This design was run with a modified .lib file in place of the original IHP SG13G2 PDK's. Gate delays, capacitances and power were changed (see the excerpt below), so these are not the results of the original IHP SG13G2. The PDK's .lef, .gds and wire RC files are unchanged.

**config.mk**
```make
export PLATFORM = ihp-sg13g2
export DESIGN_NAME = fetch_stage
export DESIGN_NICKNAME = d
export VERILOG_FILES = /design/src/rtl/fetch_stage.sv
export SDC_FILE = /design/constraint.sdc
export NUM_CORES = 1
export LEC_CHECK = 0
export BUFFER_PORTS_ARGS = -buffer_cell sg13g2_buf_2
export CAP_MARGIN = 20
export CORE_ASPECT_RATIO = 1.4
export CORE_MARGIN = 25
export CORE_UTILIZATION = 45
export CTS_BUF_LIST = sg13g2_buf_4 sg13g2_buf_8
export DETAILED_ROUTE_END_ITERATION = 10
export GPL_TIMING_DRIVEN = 1
export LIB_FILES = /design/modified/sg13g2_stdcell_typ_1p20V_25C.lib
export PLACE_DENSITY_LB_ADDON = 0.05
export SLEW_MARGIN = 30
export SYNTH_ARGS = -nofsm -noshare
export SYNTH_HDL_FRONTEND = slang
export SYNTH_SLANG_ARGS = --single-unit
```
**constraint.sdc**
```tcl
create_clock -name iClk -period 1.8 [get_ports iClk]
set_clock_uncertainty 0.05 [all_clocks]
set_input_delay 0.27 -clock iClk [delete_from_list [all_inputs] [get_ports iClk]]
set_output_delay 0.27 -clock iClk [all_outputs]
set_load 0.01 [all_outputs]
```
**src/rtl/fetch_stage.sv**
```systemverilog
// -----------------------------------------------------------------------------
// fetch_stage
//   PC register and instruction-fetch front end. Holds the fetch PC, hands the
//   sequential PC to the jump mux, issues one request at a time to instruction
//   memory and buffers returned words (with their PC) in a small FIFO for
//   decode. A redirect flushes the FIFO and abandons any fetch in flight; the
//   abandoned request's ack is swallowed in the DROP state.
//
//   Optional feature: define FETCH_PERF_CNT_EN to add the performance counter
//   outputs oFetchCnt, oDropCnt and oBubbleCnt.
//
// Ports
//   iClk, iRst     clock (rising edge), asynchronous active-high reset
//   iNewPC         next fetch PC from the jump mux
//   iRedirect      non-sequential target on iNewPC this cycle
//   iStall         decode cannot accept an instruction this cycle
//   oNextPC        fetchPC + PC_INC (combinational, 32-bit wrap)
//   oImemReq       instruction memory request
//   oImemAddr      request address (= fetchPC)
//   iImemAck       memory returns iImemData for the outstanding request
//   iImemData      instruction word, valid with iImemAck
//   oInstrValid    FIFO head valid
//   oInstr         FIFO head instruction, NOP_INSTR when empty
//   oInstrPC       PC of FIFO head, 0 when empty
//   oFetchCnt      (FETCH_PERF_CNT_EN) acks pushed into the FIFO
//   oDropCnt       (FETCH_PERF_CNT_EN) acks discarded
//   oBubbleCnt     (FETCH_PERF_CNT_EN) cycles decode was ready but starved
// -----------------------------------------------------------------------------
module fetch_stage #(
   parameter logic [31:0] RESET_PC  = 32'h0000_0000,
   parameter logic [31:0] PC_INC    = 32'd1,
   parameter int          BUF_DEPTH = 2,
   parameter logic [31:0] NOP_INSTR = 32'h0000_0000
) (
   input  logic        iClk,
   input  logic        iRst,
   input  logic [31:0] iNewPC,
   input  logic        iRedirect,
   input  logic        iStall,
   output logic [31:0] oNextPC,
   output logic        oImemReq,
   output logic [31:0] oImemAddr,
   input  logic        iImemAck,
   input  logic [31:0] iImemData,
   output logic        oInstrValid,
   output logic [31:0] oInstr,
   output logic [31:0] oInstrPC
`ifdef FETCH_PERF_CNT_EN
   ,
   output logic [31:0] oFetchCnt,
   output logic [31:0] oDropCnt,
   output logic [31:0] oBubbleCnt
`endif
);

   localparam int PTR_W = $clog2(BUF_DEPTH);
   localparam int CNT_W = PTR_W + 1;
   localparam logic [CNT_W-1:0] DEPTH_C = CNT_W'(BUF_DEPTH);

   typedef enum logic [1:0] {
      IDLE,
      REQ,
      DROP
   } fetchState_t;

   fetchState_t      state, stateNext;
   logic [31:0]      fetchPC;
   logic [CNT_W-1:0] count;
   logic [PTR_W-1:0] wrPtr, rdPtr;
   logic [31:0]      instrBuf [BUF_DEPTH];
   logic [31:0]      pcBuf    [BUF_DEPTH];

   logic reqRaised;   // request visible to memory this cycle
   logic ackTaken;    // ack completes the live request
   logic dropAck;     // ack completes an abandoned request
   logic push, pop;

   // Request is raised only while there is room. Because nothing is pushed
   // without an ack, count can only fall while it is up, so it stays up
   // (and oImemAddr stays put) until the ack arrives.
   assign reqRaised = (state == REQ) && (count < DEPTH_C);
   assign ackTaken  = reqRaised && iImemAck;
   assign dropAck   = (state == DROP) && iImemAck;
   assign push      = ackTaken && !iRedirect;
   assign pop       = oInstrValid && !iStall;

   // ---------------------------------------------------------------- FSM
   // NOTE: state registers use non-blocking assignments so every flop samples
   // pre-edge values regardless of process ordering.
   always_ff @(posedge iClk or posedge iRst) begin
      if (iRst) state <= IDLE;
      else      state <= stateNext;
   end

   // NOTE: every output of this block gets a default first so no path leaves
   // a variable unassigned and infers a latch.
   always_comb begin
      stateNext = state;
      oImemReq  = 1'b0;
      case (state)
         IDLE: stateNext = REQ;
         REQ: begin
            oImemReq = reqRaised;
            // A redirect with the request outstanding and no ack yet means
            // the memory still owes us a response we must throw away.
            if (iRedirect && reqRaised && !iImemAck) stateNext = DROP;
         end
         DROP: begin
            if (iImemAck) stateNext = REQ;
         end
         default: stateNext = IDLE;
      endcase
   end

   // ---------------------------------------------------------------- PC
   always_ff @(posedge iClk or posedge iRst) begin
      if (iRst)                       fetchPC <= RESET_PC;
      else if (iRedirect || ackTaken) fetchPC <= iNewPC;
   end

   assign oNextPC   = fetchPC + PC_INC;
   assign oImemAddr = fetchPC;

   // ---------------------------------------------------------------- FIFO
   always_ff @(posedge iClk or posedge iRst) begin
      if (iRst) begin
         count <= '0;
         wrPtr <= '0;
         rdPtr <= '0;
      end else if (iRedirect) begin
         // Flush wins over both push and pop.
         count <= '0;
         wrPtr <= '0;
         rdPtr <= '0;
      end else begin
         if (push) wrPtr <= wrPtr + PTR_W'(1);
         if (pop)  rdPtr <= rdPtr + PTR_W'(1);
         case ({push, pop})
            2'b10:   count <= count + CNT_W'(1);
            2'b01:   count <= count - CNT_W'(1);
            default: count <= count;
         endcase
      end
   end

   // NOTE: storage is deliberately not reset; an entry is only read once
   // count says it was written, and outputs are masked while empty.
   always_ff @(posedge iClk) begin
      if (push) begin
         instrBuf[wrPtr] <= iImemData;
         pcBuf[wrPtr]    <= fetchPC;
      end
   end

   assign oInstrValid = (count != '0);
   assign oInstr      = oInstrValid ? instrBuf[rdPtr] : NOP_INSTR;
   assign oInstrPC    = oInstrValid ? pcBuf[rdPtr]    : 32'h0000_0000;

`ifdef FETCH_PERF_CNT_EN
   // ---------------------------------------------------------------- perf
   always_ff @(posedge iClk or posedge iRst) begin
      if (iRst) begin
         oFetchCnt  <= '0;
         oDropCnt   <= '0;
         oBubbleCnt <= '0;
      end else begin
         if (push)                    oFetchCnt  <= oFetchCnt + 32'd1;
         if ((ackTaken && iRedirect) || dropAck)
                                      oDropCnt   <= oDropCnt + 32'd1;
         if (!oInstrValid && !iStall) oBubbleCnt <= oBubbleCnt + 32'd1;
      end
   end
`endif

endmodule
```
**ihp-sg13g2_excerpts/config.mk**
```make
# Excerpt of ihp-sg13g2/config.mk
# A value set with ?= is a default, which the design's own settings replace.
export DONT_USE_CELLS += \
sg13g2_lgcp_1 \
sg13g2_sighold \
sg13g2_slgcp_1 \
sg13g2_dfrbp_2
export CORE_MARGIN ?= 17.5
export PLACE_DENSITY ?= 0.65
export MIN_ROUTING_LAYER    ?= Metal2
export MAX_ROUTING_LAYER    ?= Metal5
```
**ihp-sg13g2_excerpts/tech.lef**
```lef
# Excerpt of ihp-sg13g2/lef/sg13g2_tech.lef
LAYER Metal2
  TYPE ROUTING ;
  DIRECTION VERTICAL ;
  PITCH 0.48 ;
  WIDTH 0.20 ;
END Metal2
LAYER Metal3
  TYPE ROUTING ;
  DIRECTION HORIZONTAL ;
  PITCH 0.42 ;
  WIDTH 0.20 ;
END Metal3
LAYER Metal4
  TYPE ROUTING ;
  DIRECTION VERTICAL ;
  PITCH 0.48 ;
  WIDTH 0.20 ;
END Metal4
LAYER Metal5
  TYPE ROUTING ;
  DIRECTION HORIZONTAL ;
  PITCH 0.42 ;
  WIDTH 0.20 ;
END Metal5
# Excerpt of ihp-sg13g2/lef/sg13g2_stdcell.lef
SITE CoreSite
  CLASS CORE ;
  SIZE 0.48 BY 3.78 ;
END CoreSite
```
**ihp-sg13g2_excerpts/setRC.tcl**
```tcl
# Excerpt of ihp-sg13g2/setRC.tcl
# kohm/um and pF/um, for estimates until the routed wires are extracted.
set_layer_rc -layer Metal2 -resistance 2.53519E-03 -capacitance 1.69121E-04
set_layer_rc -layer Metal3 -resistance 1.54329E-03 -capacitance 1.82832E-04
set_layer_rc -layer Metal4 -resistance 6.31424E-04 -capacitance 1.66454E-04
set_layer_rc -layer Metal5 -resistance 6.84051E-04 -capacitance 8.57431E-05
set_wire_rc -signal -resistance 2.07259E-03 -capacitance 1.73072E-04
set_wire_rc -clock -resistance 2.48603E-03 -capacitance 1.44812E-04
```
**ihp-sg13g2_excerpts/modified/cells.lib**
```liberty
/* modified .lib: these are not the original PDK's values */
/* An excerpt, not the whole library; the values are the modified ones that the flow read. Cells:
   for some kinds of gate, the type with the most instances after synthesis. Some cells of the worst
   setup path after synthesis are included. Delay tables are given for some arcs of that path, cut
   to the rows and columns near its slews and loads. Of an arc's conditions, only those that set its
   delay on the path are kept. The other tables are samples, cut to their first index points. Other
   cells, attributes and tables are omitted. */
/* /design/modified/sg13g2_stdcell_typ_1p20V_25C.lib (modified) */
library (sg13g2_stdcell_typ_1p20V_25C) {
  delay_model : table_lookup;
  capacitive_load_unit (1,pf);
  leakage_power_unit : "1pW";
  time_unit : "1ns";
  voltage_unit : "1V";
  nom_voltage : 1.2;
  power_lut_template (POWER_7x7ds1) {
    variable_1 : input_transition_time;
    variable_2 : total_output_net_capacitance;
  }
  lu_table_template (TIMING_DELAY_7x7ds1) {
    variable_1 : input_net_transition;
    variable_2 : total_output_net_capacitance;
  }
  power_lut_template (passive_POWER_7x1ds1) {
    variable_1 : input_transition_time;
  }
  cell (sg13g2_a21oi_1) {
    area : 9.072;
    cell_leakage_power : 169.426;
    pin (Y) {
      direction : "output";
      function : "!((A1*A2)+B1)";
      timing () {
        related_pin : "A1";
        timing_sense : negative_unate;
        timing_type : combinational;
        cell_rise (TIMING_DELAY_7x7ds1) {
          index_1 ("0.0186, 0.0966");
          index_2 ("0.001, 0.0234");
          values ( \
            "0.0469102, 0.178703", \
            "0.0726478, 0.211162" \
          );
        }
      }
      internal_power () {
        related_pin : "B1";
        rise_power (POWER_7x7ds1) {
          index_1 ("0.0186, 0.0966, 0.174");
          index_2 ("0.001, 0.0234, 0.039");
          values ( \
            "0.00163154, 0.00195706, 0.00192703", \
            "0.00158829, 0.00177601, 0.00181095", \
            "0.00170033, 0.00172032, 0.0017636" \
          );
        }
      }
    }
    pin (A1) {
      direction : "input";
      capacitance : 0.00256183;
      rise_capacitance : 0.00253803;
      fall_capacitance : 0.00258563;
    }
    pin (A2) {
      direction : "input";
      capacitance : 0.00259207;
      rise_capacitance : 0.00263145;
      fall_capacitance : 0.00255269;
    }
    pin (B1) {
      direction : "input";
      capacitance : 0.00244655;
      rise_capacitance : 0.00250648;
      fall_capacitance : 0.00238662;
    }
  }
  cell (sg13g2_and2_1) {
    area : 9.072;
    cell_leakage_power : 227.056;
    pin (X) {
      direction : "output";
      function : "(A*B)";
      timing () {
        related_pin : "A";
        timing_sense : positive_unate;
        timing_type : combinational;
        cell_rise (TIMING_DELAY_7x7ds1) {
          index_1 ("0.0186, 0.0966, 0.174");
          index_2 ("0.001, 0.0234, 0.039");
          values ( \
            "0.051712, 0.105364, 0.139452", \
            "0.07682, 0.131231, 0.16526", \
            "0.0932966, 0.148352, 0.182557" \
          );
        }
      }
    }
    pin (A) {
      direction : "input";
      capacitance : 0.0020849;
      rise_capacitance : 0.00208638;
      fall_capacitance : 0.00208341;
    }
    pin (B) {
      direction : "input";
      capacitance : 0.00207962;
      rise_capacitance : 0.00212339;
      fall_capacitance : 0.00203585;
    }
  }
  cell (sg13g2_buf_1) {
    area : 7.2576;
    cell_leakage_power : 165.475;
    pin (X) {
      direction : "output";
      function : "A";
    }
    pin (A) {
      direction : "input";
      capacitance : 0.00194652;
      rise_capacitance : 0.00197175;
      fall_capacitance : 0.00192128;
    }
  }
  cell (sg13g2_buf_8) {
    area : 23.5872;
    pin (X) {
      direction : "output";
      function : "A";
      timing () {
        related_pin : "A";
        timing_sense : positive_unate;
        timing_type : combinational;
        cell_rise (TIMING_DELAY_7x7ds1) {
          index_1 ("0.0186, 0.0966");
          index_2 ("0.001, 0.1872, 0.312");
          values ( \
            "0.0430202, 0.0991075, 0.132885", \
            "0.0721324, 0.129125, 0.162788" \
          );
        }
      }
    }
    pin (A) {
      direction : "input";
      capacitance : 0.00736657;
      rise_capacitance : 0.00748961;
      fall_capacitance : 0.00724354;
    }
  }
  cell (sg13g2_dfrbpq_1) {
    area : 48.9888;
    cell_leakage_power : 724.933;
    pin (Q) {
      direction : "output";
      function : "IQ";
      timing () {
        related_pin : "CLK";
        timing_sense : non_unate;
        timing_type : rising_edge;
        cell_rise (TIMING_DELAY_7x7ds1) {
          index_1 ("0.0186, 0.0966");
          index_2 ("0.001, 0.0234");
          values ( \
            "0.12036, 0.170598", \
            "0.14929, 0.199971" \
          );
        }
      }
    }
    pin (CLK) {
      direction : "input";
      capacitance : 0.00227114;
      rise_capacitance : 0.00243487;
      fall_capacitance : 0.00208012;
      internal_power () {
        rise_power (passive_POWER_7x1ds1) {
          index_1 ("0.0186, 0.0966");
          values ( \
            "0.00706995, 0.00682272" \
          );
        }
      }
    }
    pin (D) {
      direction : "input";
      capacitance : 0.00116409;
      rise_capacitance : 0.00115581;
      fall_capacitance : 0.00117237;
    }
    pin (RESET_B) {
      direction : "input";
      capacitance : 0.00417106;
      rise_capacitance : 0.0041792;
      fall_capacitance : 0.00416427;
    }
    ff (IQ,IQN) {
      clear : "RESET_B'";
      clocked_on : "CLK";
      next_state : "D";
    }
  }
  cell (sg13g2_inv_1) {
    area : 5.4432;
    cell_leakage_power : 86.3144;
    pin (Y) {
      direction : "output";
      function : "!(A)";
      timing () {
        related_pin : "A";
        timing_sense : negative_unate;
        timing_type : combinational;
        cell_rise (TIMING_DELAY_7x7ds1) {
          index_1 ("0.0186, 0.0966");
          index_2 ("0.001, 0.0234");
          values ( \
            "0.0246776, 0.101876", \
            "0.0478001, 0.152855" \
          );
        }
      }
    }
    pin (A) {
      direction : "input";
      capacitance : 0.0030395;
      rise_capacitance : 0.00309435;
      fall_capacitance : 0.00298465;
    }
  }
  cell (sg13g2_mux2_1) {
    area : 18.144;
    cell_leakage_power : 431.093;
    pin (X) {
      direction : "output";
      function : "(!S*A0)+(S*A1)";
      timing () {
        related_pin : "A0";
        timing_sense : positive_unate;
        timing_type : combinational;
        cell_rise (TIMING_DELAY_7x7ds1) {
          index_1 ("0.0186, 0.0966");
          index_2 ("0.001, 0.0234, 0.039");
          values ( \
            "0.0637652, 0.120764, 0.156591", \
            "0.0924288, 0.149696, 0.185601" \
          );
        }
      }
      internal_power () {
        related_pin : "S";
        rise_power (POWER_7x7ds1) {
          index_1 ("0.0186, 0.0966");
          index_2 ("0.001, 0.0234, 0.039");
          values ( \
            "0.00462915, 0.00482326, 0.00483728", \
            "0.00458257, 0.00476683, 0.00479662" \
          );
        }
      }
    }
    pin (A0) {
      direction : "input";
      capacitance : 0.00258591;
      rise_capacitance : 0.0026254;
      fall_capacitance : 0.00254641;
    }
    pin (A1) {
      direction : "input";
      capacitance : 0.00268269;
      rise_capacitance : 0.00272202;
      fall_capacitance : 0.00264336;
    }
    pin (S) {
      direction : "input";
      capacitance : 0.00469679;
      rise_capacitance : 0.00473983;
      fall_capacitance : 0.00465375;
    }
  }
  cell (sg13g2_nand2_1) {
    area : 7.2576;
    cell_leakage_power : 193.365;
    pin (Y) {
      direction : "output";
      function : "!(A*B)";
    }
    pin (A) {
      direction : "input";
      capacitance : 0.00317452;
      rise_capacitance : 0.0032204;
      fall_capacitance : 0.00312864;
    }
    pin (B) {
      direction : "input";
      capacitance : 0.00327593;
      rise_capacitance : 0.00340563;
      fall_capacitance : 0.00314622;
    }
  }
  cell (sg13g2_nand4_1) {
    area : 10.8864;
    pin (Y) {
      direction : "output";
      function : "!(A*B*C*D)";
      timing () {
        related_pin : "C";
        timing_sense : negative_unate;
        timing_type : combinational;
        cell_fall (TIMING_DELAY_7x7ds1) {
          index_1 ("0.0186, 0.0966");
          index_2 ("0.001, 0.0234");
          values ( \
            "0.0593923, 0.192835", \
            "0.07863, 0.215327" \
          );
        }
      }
    }
    pin (A) {
      direction : "input";
      capacitance : 0.00315813;
      rise_capacitance : 0.00319272;
      fall_capacitance : 0.00312354;
    }
    pin (B) {
      direction : "input";
      capacitance : 0.00331137;
      rise_capacitance : 0.00341768;
      fall_capacitance : 0.00320506;
    }
    pin (C) {
      direction : "input";
      capacitance : 0.00333198;
      rise_capacitance : 0.00345226;
      fall_capacitance : 0.00321169;
    }
    pin (D) {
      direction : "input";
      capacitance : 0.00329927;
      rise_capacitance : 0.0034334;
      fall_capacitance : 0.00316516;
    }
  }
  cell (sg13g2_nor2_1) {
    area : 7.2576;
    cell_leakage_power : 184.09;
    pin (Y) {
      direction : "output";
      function : "!(A+B)";
    }
    pin (A) {
      direction : "input";
      capacitance : 0.00264539;
      rise_capacitance : 0.0026206;
      fall_capacitance : 0.00267019;
    }
    pin (B) {
      direction : "input";
      capacitance : 0.00253958;
      rise_capacitance : 0.00260371;
      fall_capacitance : 0.00247545;
    }
  }
  cell (sg13g2_nor3_2) {
    area : 16.3296;
    pin (Y) {
      direction : "output";
      function : "!(A+B+C)";
      timing () {
        related_pin : "A";
        timing_sense : negative_unate;
        timing_type : combinational;
        cell_rise (TIMING_DELAY_7x7ds1) {
          index_1 ("0.174, 0.3294");
          index_2 ("0.001, 0.0468, 0.078");
          values ( \
            "0.0724515, 0.213581, 0.304564", \
            "0.0848318, 0.23945, 0.331915" \
          );
        }
      }
    }
    pin (A) {
      direction : "input";
      capacitance : 0.00501093;
      rise_capacitance : 0.0049537;
      fall_capacitance : 0.00506816;
    }
    pin (B) {
      direction : "input";
      capacitance : 0.00500407;
      rise_capacitance : 0.00500263;
      fall_capacitance : 0.00500549;
    }
    pin (C) {
      direction : "input";
      capacitance : 0.00484751;
      rise_capacitance : 0.00499654;
      fall_capacitance : 0.00469847;
    }
  }
  cell (sg13g2_o21ai_1) {
    area : 9.072;
    cell_leakage_power : 295.071;
    pin (Y) {
      direction : "output";
      function : "!((A1+A2)*B1)";
      timing () {
        related_pin : "A1";
        timing_sense : negative_unate;
        timing_type : combinational;
        cell_rise (TIMING_DELAY_7x7ds1) {
          index_1 ("0.0186, 0.0966, 0.174");
          index_2 ("0.001, 0.0234, 0.039");
          values ( \
            "0.0648363, 0.216918, 0.321054", \
            "0.0924879, 0.248351, 0.352762", \
            "0.110467, 0.275252, 0.380045" \
          );
        }
      }
    }
    pin (A1) {
      direction : "input";
      capacitance : 0.00289953;
      rise_capacitance : 0.00297919;
      fall_capacitance : 0.00281987;
    }
    pin (A2) {
      direction : "input";
      capacitance : 0.00287292;
      rise_capacitance : 0.00303368;
      fall_capacitance : 0.00271215;
    }
    pin (B1) {
      direction : "input";
      capacitance : 0.00276028;
      rise_capacitance : 0.00283767;
      fall_capacitance : 0.00268289;
    }
  }
  cell (sg13g2_tiehi) {
    area : 7.2576;
    cell_leakage_power : 120.777;
    pin (L_HI) {
      direction : "output";
      function : "1";
    }
  }
  cell (sg13g2_xnor2_1) {
    area : 14.5152;
    cell_leakage_power : 253.197;
    pin (Y) {
      direction : "output";
      function : "!(A^B)";
      timing () {
        related_pin : "B";
        timing_sense : positive_unate;
        timing_type : combinational;
        when : "A";
        cell_fall (TIMING_DELAY_7x7ds1) {
          index_1 ("0.0186, 0.0966");
          index_2 ("0.001, 0.0234, 0.039");
          values ( \
            "0.0597101, 0.135448, 0.188254", \
            "0.0862851, 0.164025, 0.217014" \
          );
        }
      }
    }
    pin (A) {
      direction : "input";
      capacitance : 0.00466609;
      rise_capacitance : 0.00469363;
      fall_capacitance : 0.00463854;
    }
    pin (B) {
      direction : "input";
      capacitance : 0.0042233;
      rise_capacitance : 0.00424098;
      fall_capacitance : 0.00420562;
    }
  }
}
```
The following results are with the modified .lib, not the original.
# Cells and area after synthesis, for the excerpt's cell types
# synth_cells_by_type
cell	count	area_um2
dfrbpq_1	166	8132.1
mux2_1	157	2848.6
nand2_1	72	522.5
a21oi_1	66	598.8
buf_1	40	290.3
xnor2_1	28	406.4
nand4_1	16	174.2
nor2_1	11	79.8
inv_1	9	49.0
and2_1	6	54.4
buf_8	5	117.9
nor3_2	2	32.7
o21ai_1	2	18.1
tiehi	1	7.3
other types (12)	119	1212.0
all cells	700	14544.2

# Cell delays on the worst setup path before layout
# OpenSTA, ideal clock, no wires.
# synth_path_start
kind	flip-flop to output port
launch_clock_arrival_ns	0.0000
# synth_path_arcs
cell	pins	edges	input_transition_ns	fanout	load_cap_pF	arc_delay_ns
dfrbpq_1	CLK -> Q	rise -> rise	0.0000	2	0.0175	0.1504
buf_8	A -> X	rise -> rise	0.0619	6	0.0196	0.0648
nand4_1	C -> Y	rise -> fall	0.0195	5	0.0195	0.1698
nor3_2	A -> Y	fall -> rise	0.1829	1	0.0075	0.0933
buf_8	A -> X	rise -> rise	0.0618	9	0.0339	0.0692
buf_8	A -> X	rise -> rise	0.0247	10	0.0338	0.0552
nand4_1	A -> Y	rise -> fall	0.0235	1	0.0042	0.0634
xnor2_1	B -> Y	fall -> fall	0.0674	1	0.0100	0.1073
# synth_capture
arrival_ns	0.7733
t_required_ns	1.4800
setup_slack_ns	0.7067

The following results are with the modified .lib, not the original.
==> summary.txt <==
Status
  • Status: finished, violations left
  • Violated checks: max-fanout violations

Clocking
  • Post-CTS Resized: 0
  • TritonCTS Sinks: 166
  • H-tree depth: 5
  • Cts bufs inserted: 49
  • Maximum buffer depth of the clock tree: 3
  • TritonCTS clock tree: built
  • Clk slew on worst S/H paths: 0.02 ns
  • Worst-Skew Late Latency: 0.21 ns
  • Root Buffer Master: buf_8
  • Post CTS Setup Buffer Count: 0
  • Hold_buf cts: 0

Layout
  • Final core occ: 0.583
  • Area occupied by registers: 0.00813 mm2
  • Total Nets Final: 1151
  • Syn-to-layout area delta: 26.1%
  • Final Non-Filler Cells: 1086
  • Fillers: 1682
  • Commonest cells after routing, fill and taps aside: buf_2, dfrbpq_1, mux2_1
  • N_diodes: 0
  • Most common cell after layout, fill and taps aside: buf_2
  • Footprint of the multi-input gates: 0.00570 mm2
  • Layout cell share with drive strength beyond 1: 0.237

Timing
  • Worst-Margin Slew: 0.361 ns
  • Final hold violations: 0
  • Fmax: 0.625 GHz
  • Setup violations, final: 0
  • Worst setup slack after layout: 0.200 ns
  • Final Slew Violations: 0
  • RSZ-0062 raised after global routing: no
  • Post-route minimum period: 1.60 ns
  • Hold Slack: 0.110 ns
  • Crit share post-route: 0.889
  • Setup TNS Final: 0 ns
  • Max-fanout violation count: 1
  • Worst slew margin: 0.856

Yosys
  • Largest cells by area after synthesis: dfrbpq_1, mux2_1, a21oi_1
  • Post-synthesis xor/xnor area fraction: 0.0329
  • Sequential-to-total area share from yosys stat: 0.559
  • Compound-Gate Fraction of Synth Area: 0.0432
  • Mapped Cells: 700
  • Post-synth top area share: 0.559
  • Count of warnings emitted by yosys: 1
  • Unique masters post-synth: 26
  • Synth Register Bits: 166
  • Syn avg cell area: 20.8 um2
  • Main flop type after synthesis: dfrbpq_1
  • Simple-gate portion of the synthesized area: 0.116
  • Post-Syn Area: 0.0145 mm2
  • Yosys top cell by area: dfrbpq_1
  • Mux share of post-synthesis cell area: 0.200
  • Largest family of logic cells by synthesized area: multiplexers

Worst hold path
  • Hold_sp: iImemAck
  • Worst Hold Path Cells: 2
  • Worst hold path class: input pin to flop

Global routing
  • Global route overflow: 0
  • GRT Resource Usage Total: 0.0793
  • Largest net degree at the start of global routing: 17
  • First-pass GRT wire length: 47900 um
  • Vias in the first global route: 6517
  • Antenna violations before repair: 0

Placement
  • Setup Slack @ Placement: 0.424 ns
  • Routability cong.: 0.568
  • Final HPWL DP: 25100 um
  • I/O Buffers: 198
  • Dpl cells: 1031

Setup path
  • Critical-path top delay cell: nand4_1
  • CP Capture Type: output port
  • Crit path max-delay family: simple AND/OR/NAND/NOR gates
  • Crit path from: oImemAddr[2]
  • CP Data Required Time: 1.48 ns
  • Max incr delay on CP: 0.26 ns
  • CP Depth: 6
  • Reg2reg path depth: 6
  • Worst Path Arrival: 1.28 ns
  • CP Max Fanout: 7
  • Most frequent CP cell: nand4_1
  • FF-to-FF Start: count[1]
  • Critical path class: flop to output port
  • Critical path buffers and inverters: 2
  • Type of origin of the critical path: flop
  • Cell Chain, Critical Path: nand4_1, nor3_2, buf_1, nand4_1, xnor2_1, buf_2

Die
  • Placeable Area: 0.0314 mm2
  • Row cnt: 55
  • Die Area: 0.0531 mm2
  • Num ports: 199
  • Well tap count: 0
  • Die width: 202 um
  • Initial cell density of the core: 0.463
  • Die Y: 263 um

Route
  • DRT iter0 DRCs: 199
  • Vias after detailed routing: 5922
  • DR vias/cell: 5.45
  • ANT nets after route: 0
  • WL final: 31600 um
  • DRC: 0
  • Wirelength per Cell: 29.1 um
  • Iteration count of the initial detailed-routing pass: 4

Job
  • Max-cap viol count: 0

Power
  • Pwr dens: 479 mW/mm2
  • Lkg Pwr: 1820 nW
  • Worst vdd ir: 14700 uV
[layout make-up]
cell class	instances	share of cell area
repair buffers	272	0.128
multi-input cells	456	0.311
clock inverters	6	0.00178
flip-flops and latches	166	0.444
inverters	9	0.00267
clock buffers	49	0.0630
tie cells	128	0.0507
[sequential cells by signal, summed over array words and instances, names as in the netlist]
name and cells:
instrBuf 64, pcBuf 64, state 2, oImemAddr 32, rdPtr 1, wrPtr 1
count 2
[power breakdown]
group	switching, mW	internal [mW]
logic	0.750	0.660
clock network	0.984	1.44
registers	0.551	4.40
[cell usage after synthesis (all sizes together), types with 6 or more instances]
cell type	n
mux2	160
buf	68
nor2	11
nand4	16
and2	6
nand2b	66
dfrbpq	166
nand3	10
nand2	72
inv	9
a21oi	66
xnor2	28
[worst paths after layout]
kind | slack, ns | end
min in group asynchronous | 0.33 | wrPtr
max reg2reg | 0.65 | instrBuf[1][23]
max in group asynchronous | 0.99 | oImemAddr[25]
min | 0.11 | state[1]
max | 0.20 | oNextPC[20]
min reg2reg | 0.19 | pcBuf[0][12]
[per-layer routing]
metal	vias up	wire (um)	share of wire	track usage
Metal1	3157	-	-	-
Metal2	2719	17000	0.54	0.194
Metal3	46	14400	0.46	0.130
Metal4	0	196	0.0062	0
Metal5	-	0	0	0
[stage by stage]
step | total power, mW | instance area (um2)
final | 8.79 | 18300
after floorplan | 5.69 | 15500
after CTS | 8.89 | 18300
after global placement | 6.31 | 17100
after detailed placement | 6.39 | 17100
after global routing | 9.35 | 18300
[kinds of logic (layout without fill, tap and decap cells)]
family / after synthesis / count (layout)
AO/OA/AOI/OAI: 69 / 69
XOR/XNOR: 33 / 33
buffers and inverters: 77 / 336
flip-flops: 166 / 166
multiplexers: 160 / 160
other: 1 / 128
AND/OR/NAND/NOR: 194 / 194
[worst register-to-register path, stage delays in order (launching register included)]
cell	delay [ns]
dfrbpq_1	0.15
nand2b_1	0.10
nor4_1	0.13
nand2_1	0.16
buf_1	0.16
buf_1	0.17
mux2_1	0.14
(Power assumes the default switching activity.)
